### src/rtl/i2s_rx_frame.sv
// I2S receiver: deserialises left/right slots and queues {left, right} frames in a small FIFO.
// Define I2S_RX_PEAK_EN to build the per-channel magnitude peak hold; otherwise the peak ports read 0.
module i2s_rx_frame #(
    parameter int WIDTH = 24,
    parameter int DEPTH = 2
) (
    input  logic             sck,
    input  logic             reset,
    input  logic             ws,
    input  logic             sd,
    input  logic             frame_ready,
    input  logic             ovf_clr,
    input  logic             peak_clr,
    output logic [WIDTH-1:0] left_data,
    output logic [WIDTH-1:0] right_data,
    output logic             frame_valid,
    output logic             sync_ok,
    output logic             overflow,
    output logic [WIDTH-1:0] peak_left,
    output logic [WIDTH-1:0] peak_right
);
    localparam int CW = $clog2(WIDTH + 1);
    localparam int AW = (DEPTH > 1) ? $clog2(DEPTH) : 1;
    localparam logic [CW-1:0] BIT_ONE  = CW'(1);
    localparam logic [CW-1:0] BIT_END  = CW'(WIDTH);
    localparam logic [AW-1:0] PTR_ONE  = AW'(1);
    localparam logic [AW:0]   CNT_ONE  = (AW+1)'(1);
    localparam logic [AW:0]   CNT_FULL = (AW+1)'(DEPTH);

    genvar gi;

    logic             ws_d_reg;
    logic [CW-1:0]    bit_cnt_reg;
    logic [WIDTH-1:0] shift_reg;
    logic [WIDTH-1:0] word_next;
    logic             sync_reg;
    logic             slot_edge;
    logic             take_bit;
    logic             commit;

    logic [WIDTH-1:0] left_hold_reg;
    logic             left_valid_reg;
    logic             push_pend_reg;
    logic [WIDTH-1:0] push_l_reg;
    logic [WIDTH-1:0] push_r_reg;

    logic [WIDTH-1:0] mem_l [DEPTH];
    logic [WIDTH-1:0] mem_r [DEPTH];
    logic [AW-1:0]    wr_ptr_reg;
    logic [AW-1:0]    rd_ptr_reg;
    logic [AW:0]      count_reg;
    logic             ovf_reg;
    logic             pop;
    logic             full;
    logic             push;
    logic             drop;

    assign slot_edge = (ws != ws_d_reg);
    assign take_bit  = (bit_cnt_reg < BIT_END);
    // Words are only trusted once a 1->0 edge has marked the start of a left slot.
    assign commit    = slot_edge && sync_reg;

    // word_next is the shift register with the current sample dropped into its MSB-first slot;
    // once WIDTH bits are in, the counter stops matching and later bits fall away.
    generate
        for (gi = 0; gi < WIDTH; gi++) begin : g_bit
            assign word_next[gi] = (bit_cnt_reg == CW'(WIDTH - 1 - gi)) ? sd : shift_reg[gi];
        end
    endgenerate

    always_ff @(posedge sck or negedge reset) begin
        if (!reset) begin
            ws_d_reg    <= 1'b0;
            bit_cnt_reg <= BIT_END;
            shift_reg   <= '0;
            sync_reg    <= 1'b0;
        end else begin
            ws_d_reg <= ws;
            if (slot_edge) begin
                bit_cnt_reg <= '0;
                shift_reg   <= '0;
                if (ws_d_reg && !ws) begin
                    sync_reg <= 1'b1;
                end
            end else begin
                shift_reg <= word_next;
                if (take_bit) begin
                    bit_cnt_reg <= bit_cnt_reg + BIT_ONE;
                end
            end
        end
    end

    // At a slot edge ws_d still holds the ending slot's channel.
    always_ff @(posedge sck or negedge reset) begin
        if (!reset) begin
            left_hold_reg  <= '0;
            left_valid_reg <= 1'b0;
            push_pend_reg  <= 1'b0;
            push_l_reg     <= '0;
            push_r_reg     <= '0;
        end else begin
            push_pend_reg <= 1'b0;
            if (commit) begin
                if (!ws_d_reg) begin
                    left_hold_reg  <= word_next;
                    left_valid_reg <= 1'b1;
                end else if (left_valid_reg) begin
                    push_pend_reg  <= 1'b1;
                    push_l_reg     <= left_hold_reg;
                    push_r_reg     <= word_next;
                    left_valid_reg <= 1'b0;
                end
            end
        end
    end

    assign frame_valid = (count_reg != '0);
    assign pop         = frame_valid && frame_ready;
    assign full        = (count_reg == CNT_FULL);
    assign push        = push_pend_reg && (!full || pop);
    assign drop        = push_pend_reg && full && !pop;

    always_ff @(posedge sck or negedge reset) begin
        if (!reset) begin
            wr_ptr_reg <= '0;
            rd_ptr_reg <= '0;
            count_reg  <= '0;
            ovf_reg    <= 1'b0;
        end else begin
            if (push) begin
                wr_ptr_reg <= wr_ptr_reg + PTR_ONE;
            end
            if (pop) begin
                rd_ptr_reg <= rd_ptr_reg + PTR_ONE;
            end
            case ({push, pop})
                2'b10:   count_reg <= count_reg + CNT_ONE;
                2'b01:   count_reg <= count_reg - CNT_ONE;
                default: count_reg <= count_reg;
            endcase
            if (drop) begin
                ovf_reg <= 1'b1;
            end else if (ovf_clr) begin
                ovf_reg <= 1'b0;
            end
        end
    end

    always_ff @(posedge sck) begin
        if (push) begin
            mem_l[wr_ptr_reg] <= push_l_reg;
            mem_r[wr_ptr_reg] <= push_r_reg;
        end
    end

    assign left_data  = frame_valid ? mem_l[rd_ptr_reg] : '0;
    assign right_data = frame_valid ? mem_r[rd_ptr_reg] : '0;
    assign sync_ok    = sync_reg;
    assign overflow   = ovf_reg;

`ifdef I2S_RX_PEAK_EN
    localparam logic [WIDTH-1:0] MOST_NEG = {1'b1, {(WIDTH-1){1'b0}}};

    // Two's-complement magnitude; the most negative code saturates to the largest positive one.
    function automatic logic [WIDTH-1:0] magnitude(input logic [WIDTH-1:0] s);
        if (!s[WIDTH-1]) begin
            return s;
        end
        if (s == MOST_NEG) begin
            return ~MOST_NEG;
        end
        return -s;
    endfunction

    generate
        for (gi = 0; gi < 2; gi++) begin : g_peak
            logic [WIDTH-1:0] peak_reg;
            logic [WIDTH-1:0] mag;
            assign mag = magnitude((gi == 0) ? push_l_reg : push_r_reg);
            always_ff @(posedge sck or negedge reset) begin
                if (!reset) begin
                    peak_reg <= '0;
                end else if (peak_clr) begin
                    peak_reg <= '0;
                end else if (push && (mag > peak_reg)) begin
                    peak_reg <= mag;
                end
            end
        end
    endgenerate

    assign peak_left  = g_peak[0].peak_reg;
    assign peak_right = g_peak[1].peak_reg;
`else
    logic unused_peak_clr;
    assign unused_peak_clr = peak_clr;
    assign peak_left       = '0;
    assign peak_right      = '0;
`endif

endmodule

### config.mk
export PLATFORM = asap7
export DESIGN_NAME = i2s_rx_frame
export DESIGN_NICKNAME = d
export VERILOG_FILES = /design/src/rtl/i2s_rx_frame.sv
export SDC_FILE = /design/constraint.sdc
export NUM_CORES = 1
export LEC_CHECK = 0
export ABC_AREA = 1
export BUFFER_PORTS_ARGS = -buffer_cell BUFx4_ASAP7_75t_R
export CAP_MARGIN = 5
export CORE_MARGIN = 2.5
export CORE_UTILIZATION = 60
export CORNER = WC
export CTS_BUF_LIST = BUFx2_ASAP7_75t_R BUFx4_ASAP7_75t_R BUFx8_ASAP7_75t_R
export DETAILED_ROUTE_END_ITERATION = 8
export GPL_TIMING_DRIVEN = 0
export PLACE_DENSITY_LB_ADDON = 0.08
export SLEW_MARGIN = 20
export SYNTH_ARGS = -nofsm -noshare
export SYNTH_HDL_FRONTEND = slang
export SYNTH_SLANG_ARGS = --single-unit
### constraint.sdc
# times in ps, capacitances in fF
create_clock -name sck -period 610 [get_ports sck]
set_input_delay 91.5 -clock sck [delete_from_list [all_inputs] [get_ports sck]]
set_output_delay 91.5 -clock sck [all_outputs]
set_load 1 [all_outputs]
==> out/metrics.cfg, run 1 <==
[floorplan]
rows=57
die_w_um=20.7
die_y_um=20.7
pin_count=106
core-area_um2=241
initial_core_util=0.614
die_area_um2=429

[worst_setup_path]
cp_num_cells=5
cpPeakStageDelay_ps=114
cp-start-kind=register
cp.arrival_ps=491
end_kind=output pin
crit_buf_inv=3
crit_type=reg -> out
crit_required_ps=519
r2r_cells=8
slowest_stage=DFFASRHQNx1
path_cells=BUFx2 > BUFx2 > OA21x2 > OA21x2 > BUFx4
critPathMaxFanout=10
critPathTopFamily=buffers and inverters

[global_route]
grt_pass1_vias=8574
grt_max_degree=48
grt_use_total=0.0820
grt_pass1_wl_mm=4.67
grt-ovfl-total=0

[timing]
fin_crit_sh=0.956
skew_ps=11.9
setup_viol=0
fin_crit_ps=583
drv_slew=0
relSlewSlack=0.506
rsz0062_at_grt=no
fin_ws_ps=27.1
clock.fmax_mhz=1720
tns_ps=0
tightest_slew_ps=158
final_hold_viol_count=0
hold_ws_ps=16.8

[yosys]
syn_area_per_cell_um2=0.141
yosys_warnings=1
ys_ff_latch=206
ys_types=29
syn_inst=1048
syn_area_um2=148
synth_seq_area_share=0.471

[drt]
drtPass1Iterations=4
routedWlPerCell_um=2.07
drt-total-wl_mm=2.97
drtIter0Drc=134
vias=9468
drc=0
ant_nets=0
viasPerCell=6.61

[cells_and_area]
finish.utilization=0.714
reg.largest.list=mem_l x48, mem_r x48
layout_common_cells=INVx1 (140), OAI21x1 (137), OA21x2 (122), NAND2x1 (121)
layout-drive-gt1-share=0.280
area_growth_pct=16.3
nets=1307
layout_commonest_cell=INVx1
antennaDiodeCount=0

[clocking]
cts_buffers=26
path_clk_slew_ps=23
ctsRootBufferMaster=BUFx4
clockBufferDepth=3
cts.sinks=206
clk_latency_ps=140
cts_tree=built
htree_levels=1

[outcome]
outcome=completed

[pwr]
p_total_uw=1210
power.leakage_uw=1.96
p_per_area_nw_per_um2=7030
ir_worst_vdd_mv=3.64

[placement]
gp_congestion=0.552
post-dp-hpwl_mm=2.26
pre_cts_slack_ps=143
portBuffers=55

[run]
max-cap-violations=0

[min_path]
hp-class=in -> async

metrics by stage:
stage	area, um2	cells
floorplan	155	1204
global placement	164	1373
detailed placement	165	1375
CTS	171	1426
global route	172	1432
finish	172	1432
area by class of cell:
| type | count | area (um2) |
|---|---|---|
| Clock buffer | 45 | 6.25 |
| Fill cell | 1322 | 68.9 |
| Clock inverter | 1 | 0.117 |
| Inverter | 147 | 6.56 |
| Multi-Input combinational cell | 583 | 60.8 |
| Tap cell | 114 | 3.32 |
| Sequential cell | 206 | 69.7 |
| Buffer | 110 | 11.0 |
| Timing Repair Buffer | 68 | 7.48 |
| Tie cell | 158 | 6.91 |
worst register-to-register path, stage by stage, from the launching register on:
cell and delay [ps]:
DFFASRHQNx1 115, BUFx2 49, INVx3 14, NOR2x2 17, AOI21x1 49, NAND2x2 55
BUFx12f 50, BUFx12f 37, OAI21x1 25
cell usage after synthesis:
library cell  count  share of area
TIEHIx1           1        0.00030
NAND2x2           4         0.0039
BUFx6f            9         0.0089
DFFHQNx1         96           0.19
BUFx4f            6         0.0047
INVx3             2        0.00098
NOR3x1            2         0.0022
OR3x1             2         0.0012
AO21x1           27          0.016
AOI21x1          50          0.039
NOR2x1           77          0.045
NAND2x1         122          0.072
BUFx12f          10          0.018
AND2x2            2         0.0012
BUFx4             1        0.00069
XOR2x2            2         0.0022
BUFx2            76          0.037
NAND3x1          22          0.024
AND3x1            6         0.0035
OA21x2          122          0.084
OR2x2             1        0.00059
AO32x1            1        0.00079
INVx1           140          0.041
NOR2x2            6         0.0059
DFFASRHQNx1     110           0.28
TIELOx1           1        0.00030
BUFx3             8         0.0047
INVx2             5         0.0020
OAI21x1         137           0.11
layer usage:
metal / routed length, um / GRT usage
M5: 74 / 0.0130
M6: 0 / 0
M7: 0 / 0
M3: 1420 / 0.165
M4: 315 / 0.0266
M2: 1160 / 0.194
power breakdown:
part | internal, uW | total [uW] | switching (uW) | leakage (uW)
logic | 212 | 454 | 241 | 1.32
clock network | 147 | 254 | 107 | 0.113
registers | 451 | 502 | 51.2 | 0.529
total | 809 | 1210 | 399 | 1.96
what timing repair did:
action / 4_1_cts / 5_1_grt
setup buffers: 0 / 4
pin swaps: 0 / 0
hold endpoints to repair: 33 / 0
hold buffers: 5 / 0
resized for setup: 1 / 2
endpoints found under the setup margin: 48 / 38
kinds of logic (layout without fill, tap and decap cells):
group / after synthesis / in the layout / share of synthesized area
AO/OA/AOI/OAI: 337 / 337 / 0.248
AND/OR/NAND/NOR: 244 / 244 / 0.160
buffers and inverters: 257 / 371 / 0.118
other: 2 / 158 / 0.000591
XOR/XNOR: 2 / 2 / 0.00217
flip-flops: 206 / 206 / 0.471
path summary, 6_finish.rpt:
| kind | from | to | slack (ps) |
|---|---|---|---|
| max | rd_ptr_reg$_DFFE_PN0P_ | left_data[18] | 27 |
| min | reset | push_l_reg[3]$_DFFE_PN0P_ | 17 |
| max reg2reg | count_reg[0]$_DFFE_PN0P_ | mem_r[1][12]$_DFFE_PP_ | 171 |
| min reg2reg | sync_ok$_DFFE_PN0P_ | sync_ok$_DFFE_PN0P_ | 87 |
| max in group asynchronous | reset | bit_cnt_reg[3]$_DFFE_PN1P_ | 451 |
| min in group sck | frame_ready | rd_ptr_reg$_DFFE_PN0P_ | 18 |
(Power assumes the default switching activity.)
==> run 2, diff against run 1 <==
==> constraint.sdc (replaced) <==
# times in ps, capacitances in fF
create_clock -name sck -period 683 [get_ports sck]
set_input_delay 102.45 -clock sck [delete_from_list [all_inputs] [get_ports sck]]
set_output_delay 102.45 -clock sck [all_outputs]
set_load 1 [all_outputs]
==> run 2 against run 1 <==
Global-route usage about the same. Register-to-register slack better by 95 ps. Core utilization down 0.30 points. Final area down 0.41%. Final cell count down 0.35%. Non-clock buffer count down 5. Clock power down 11%. Sequential power down 11%. Hold slack better by 1.2 ps. Setup slack better by 28 ps. Combinational power down 11%. Critical path depth unchanged. Critical endpoint is now right_data[16]. Highest routed layer unchanged.
==> out/metrics.cfg, run 2 (same netlist as run 1, synthesis figures left out) <==
[placement]
post-dp-hpwl_mm=2.26
dpl.cell_count=1375
pre_cts_slack_ps=205
gp_congestion=0.552
portBuffers=55

[drt]
drt-total-wl_mm=2.98
viasPerCell=6.64
drc=0
vias=9477
drtIter0Drc=127
routedWlPerCell_um=2.09
drtPass1Iterations=4
ant_nets=0

[clocking]
clockBufferDepth=3
cts_tree=built
path_clk_slew_ps=24
htree_levels=1
ctsRootBufferMaster=BUFx4
cts_buffers=26
ctsResizeCount=0
cts.sinks=206
clk_latency_ps=140

[floorplan]
die_y_um=20.7
die_w_um=20.7
rows=57
core-area_um2=241
initial_core_util=0.614
pin_count=106
die_area_um2=429

[timing]
skew_ps=11.2
drv_slew=0
tns_ps=0
relSlewSlack=0.284
rsz0062_at_grt=no
final_hold_viol_count=0
fin_ws_ps=55.5
fin_crit_sh=0.919
fin_crit_ps=627
tightest_slew_ps=229
setup_viol=0
clock.fmax_mhz=1590

[worst_setup_path]
critPathMaxFanout=10
end_kind=output pin
rr_endpoint=mem_r[1][12]$_DFFE_PP_
crit_type=reg -> out
r2r_cells=7
r2r_start=count_reg[0]$_DFFE_PN0P_
cp-start-kind=register
r2r_slack_ps=267
crit_required_ps=581
cp.arrival_ps=525
critPathCapture=right_data[16]
critPathLaunch=count_reg[0]$_DFFE_PN0P_

[global_route]
grt_max_degree=48
grt-ovfl-total=0
grt_pass1_vias=8566
grt_use_total=0.0824
grt_pass1_wl_mm=4.68

[cells_and_area]
layout-drive-gt1-share=0.276
layout_commonest_cell=INVx1
layout_common_cells=INVx1 (140), OAI21x1 (137), NAND2x1 (122), OA21x2 (122)
layout.cells.non_filler=1427
reg.largest.list=mem_l x48, mem_r x48
nets=1302
antennaDiodeCount=0
area_growth_pct=15.8

[pwr]
ir_worst_vdd_mv=3.27
p_per_area_nw_per_um2=6290
power.leakage_uw=1.95

[min_path]
hp-class=in -> async

[outcome]
outcome=completed

[run]
max-cap-violations=0

run 2: changes by cell type in the layout (fill, tap and decap cells not counted):
cell     before  now
BUFx10        2    0
BUFx2        96   95
NAND2x1     121  122
NAND2x2       5    4
BUFx3        10    8
run 2: critical path, cell delays in order, from the launching register on:
cell and delay (ps):
DFFASRHQNx1 125, NAND2x1 73, BUFx2 74, OA21x2 44
OA21x2 33, BUFx4 35
run 2: what timing repair did:
item                      4_1_cts  5_1_grt
hold endpoints to repair       33        1
hold buffers                    5        1
setup buffers                   0        0
run 2: metal layers:
layer	up-vias	track usage	wire length, um
M5	0	0.0138	79
M3	510	0.165	1420
M6	0	0	0
M4	74	0.0266	314
M7	-	0	0
M2	5285	0.196	1170
M1	3608	-	-
run 2: how the worst min path moves through the flow:
stage / start / endpoint / slack [ps] / cells past startpoint
2_1_floorplan: reset / bit_cnt_reg[3]$_DFFE_PN1P_ / 60 / 0
3_3_place_gp: sync_ok$_DFFE_PN0P_ / sync_ok$_DFFE_PN0P_ / 87 / 1
5_1_grt: reset / bit_cnt_reg[4]$_DFFE_PN1P_ / 13 / 4
4_1_cts: ws / ws_d_reg$_DFF_PN0_ / 1 / 2
3_5_place_dp: sync_ok$_DFFE_PN0P_ / sync_ok$_DFFE_PN0P_ / 86 / 1
6_report: reset / bit_cnt_reg[4]$_DFFE_PN1P_ / 18 / 4
run 2: power breakdown:
group,switching [uW],internal (uW)
clock,95.1,131
combinational,215,187
sequential,46.2,402
run 2: final cells by class:
type                       count  area [um2]
clock inverter                 1       0.117
tie                          158        6.91
tap                          114        3.32
timing repair buffer          63        6.85
clock buffer                  45        6.25
buffer                       110        11.0
multi-input combinational    583        60.7
inverter                     147        6.56
fill                        1321        69.6
sequential                   206        69.7
run 2: through the flow:
step | utilization | cell area, um2 | hold WS (ps) | power, uW
after global placement | 0.680 | 164 | 86.5 | 852
after detailed placement | 0.683 | 165 | 86.5 | 858
after global routing | 0.711 | 171 | 12.9 | 1120
after floorplan | - | 155 | 59.6 | 773
final | 0.711 | 171 | 18.0 | 1080
after CTS | 0.711 | 171 | 1.07 | 1080
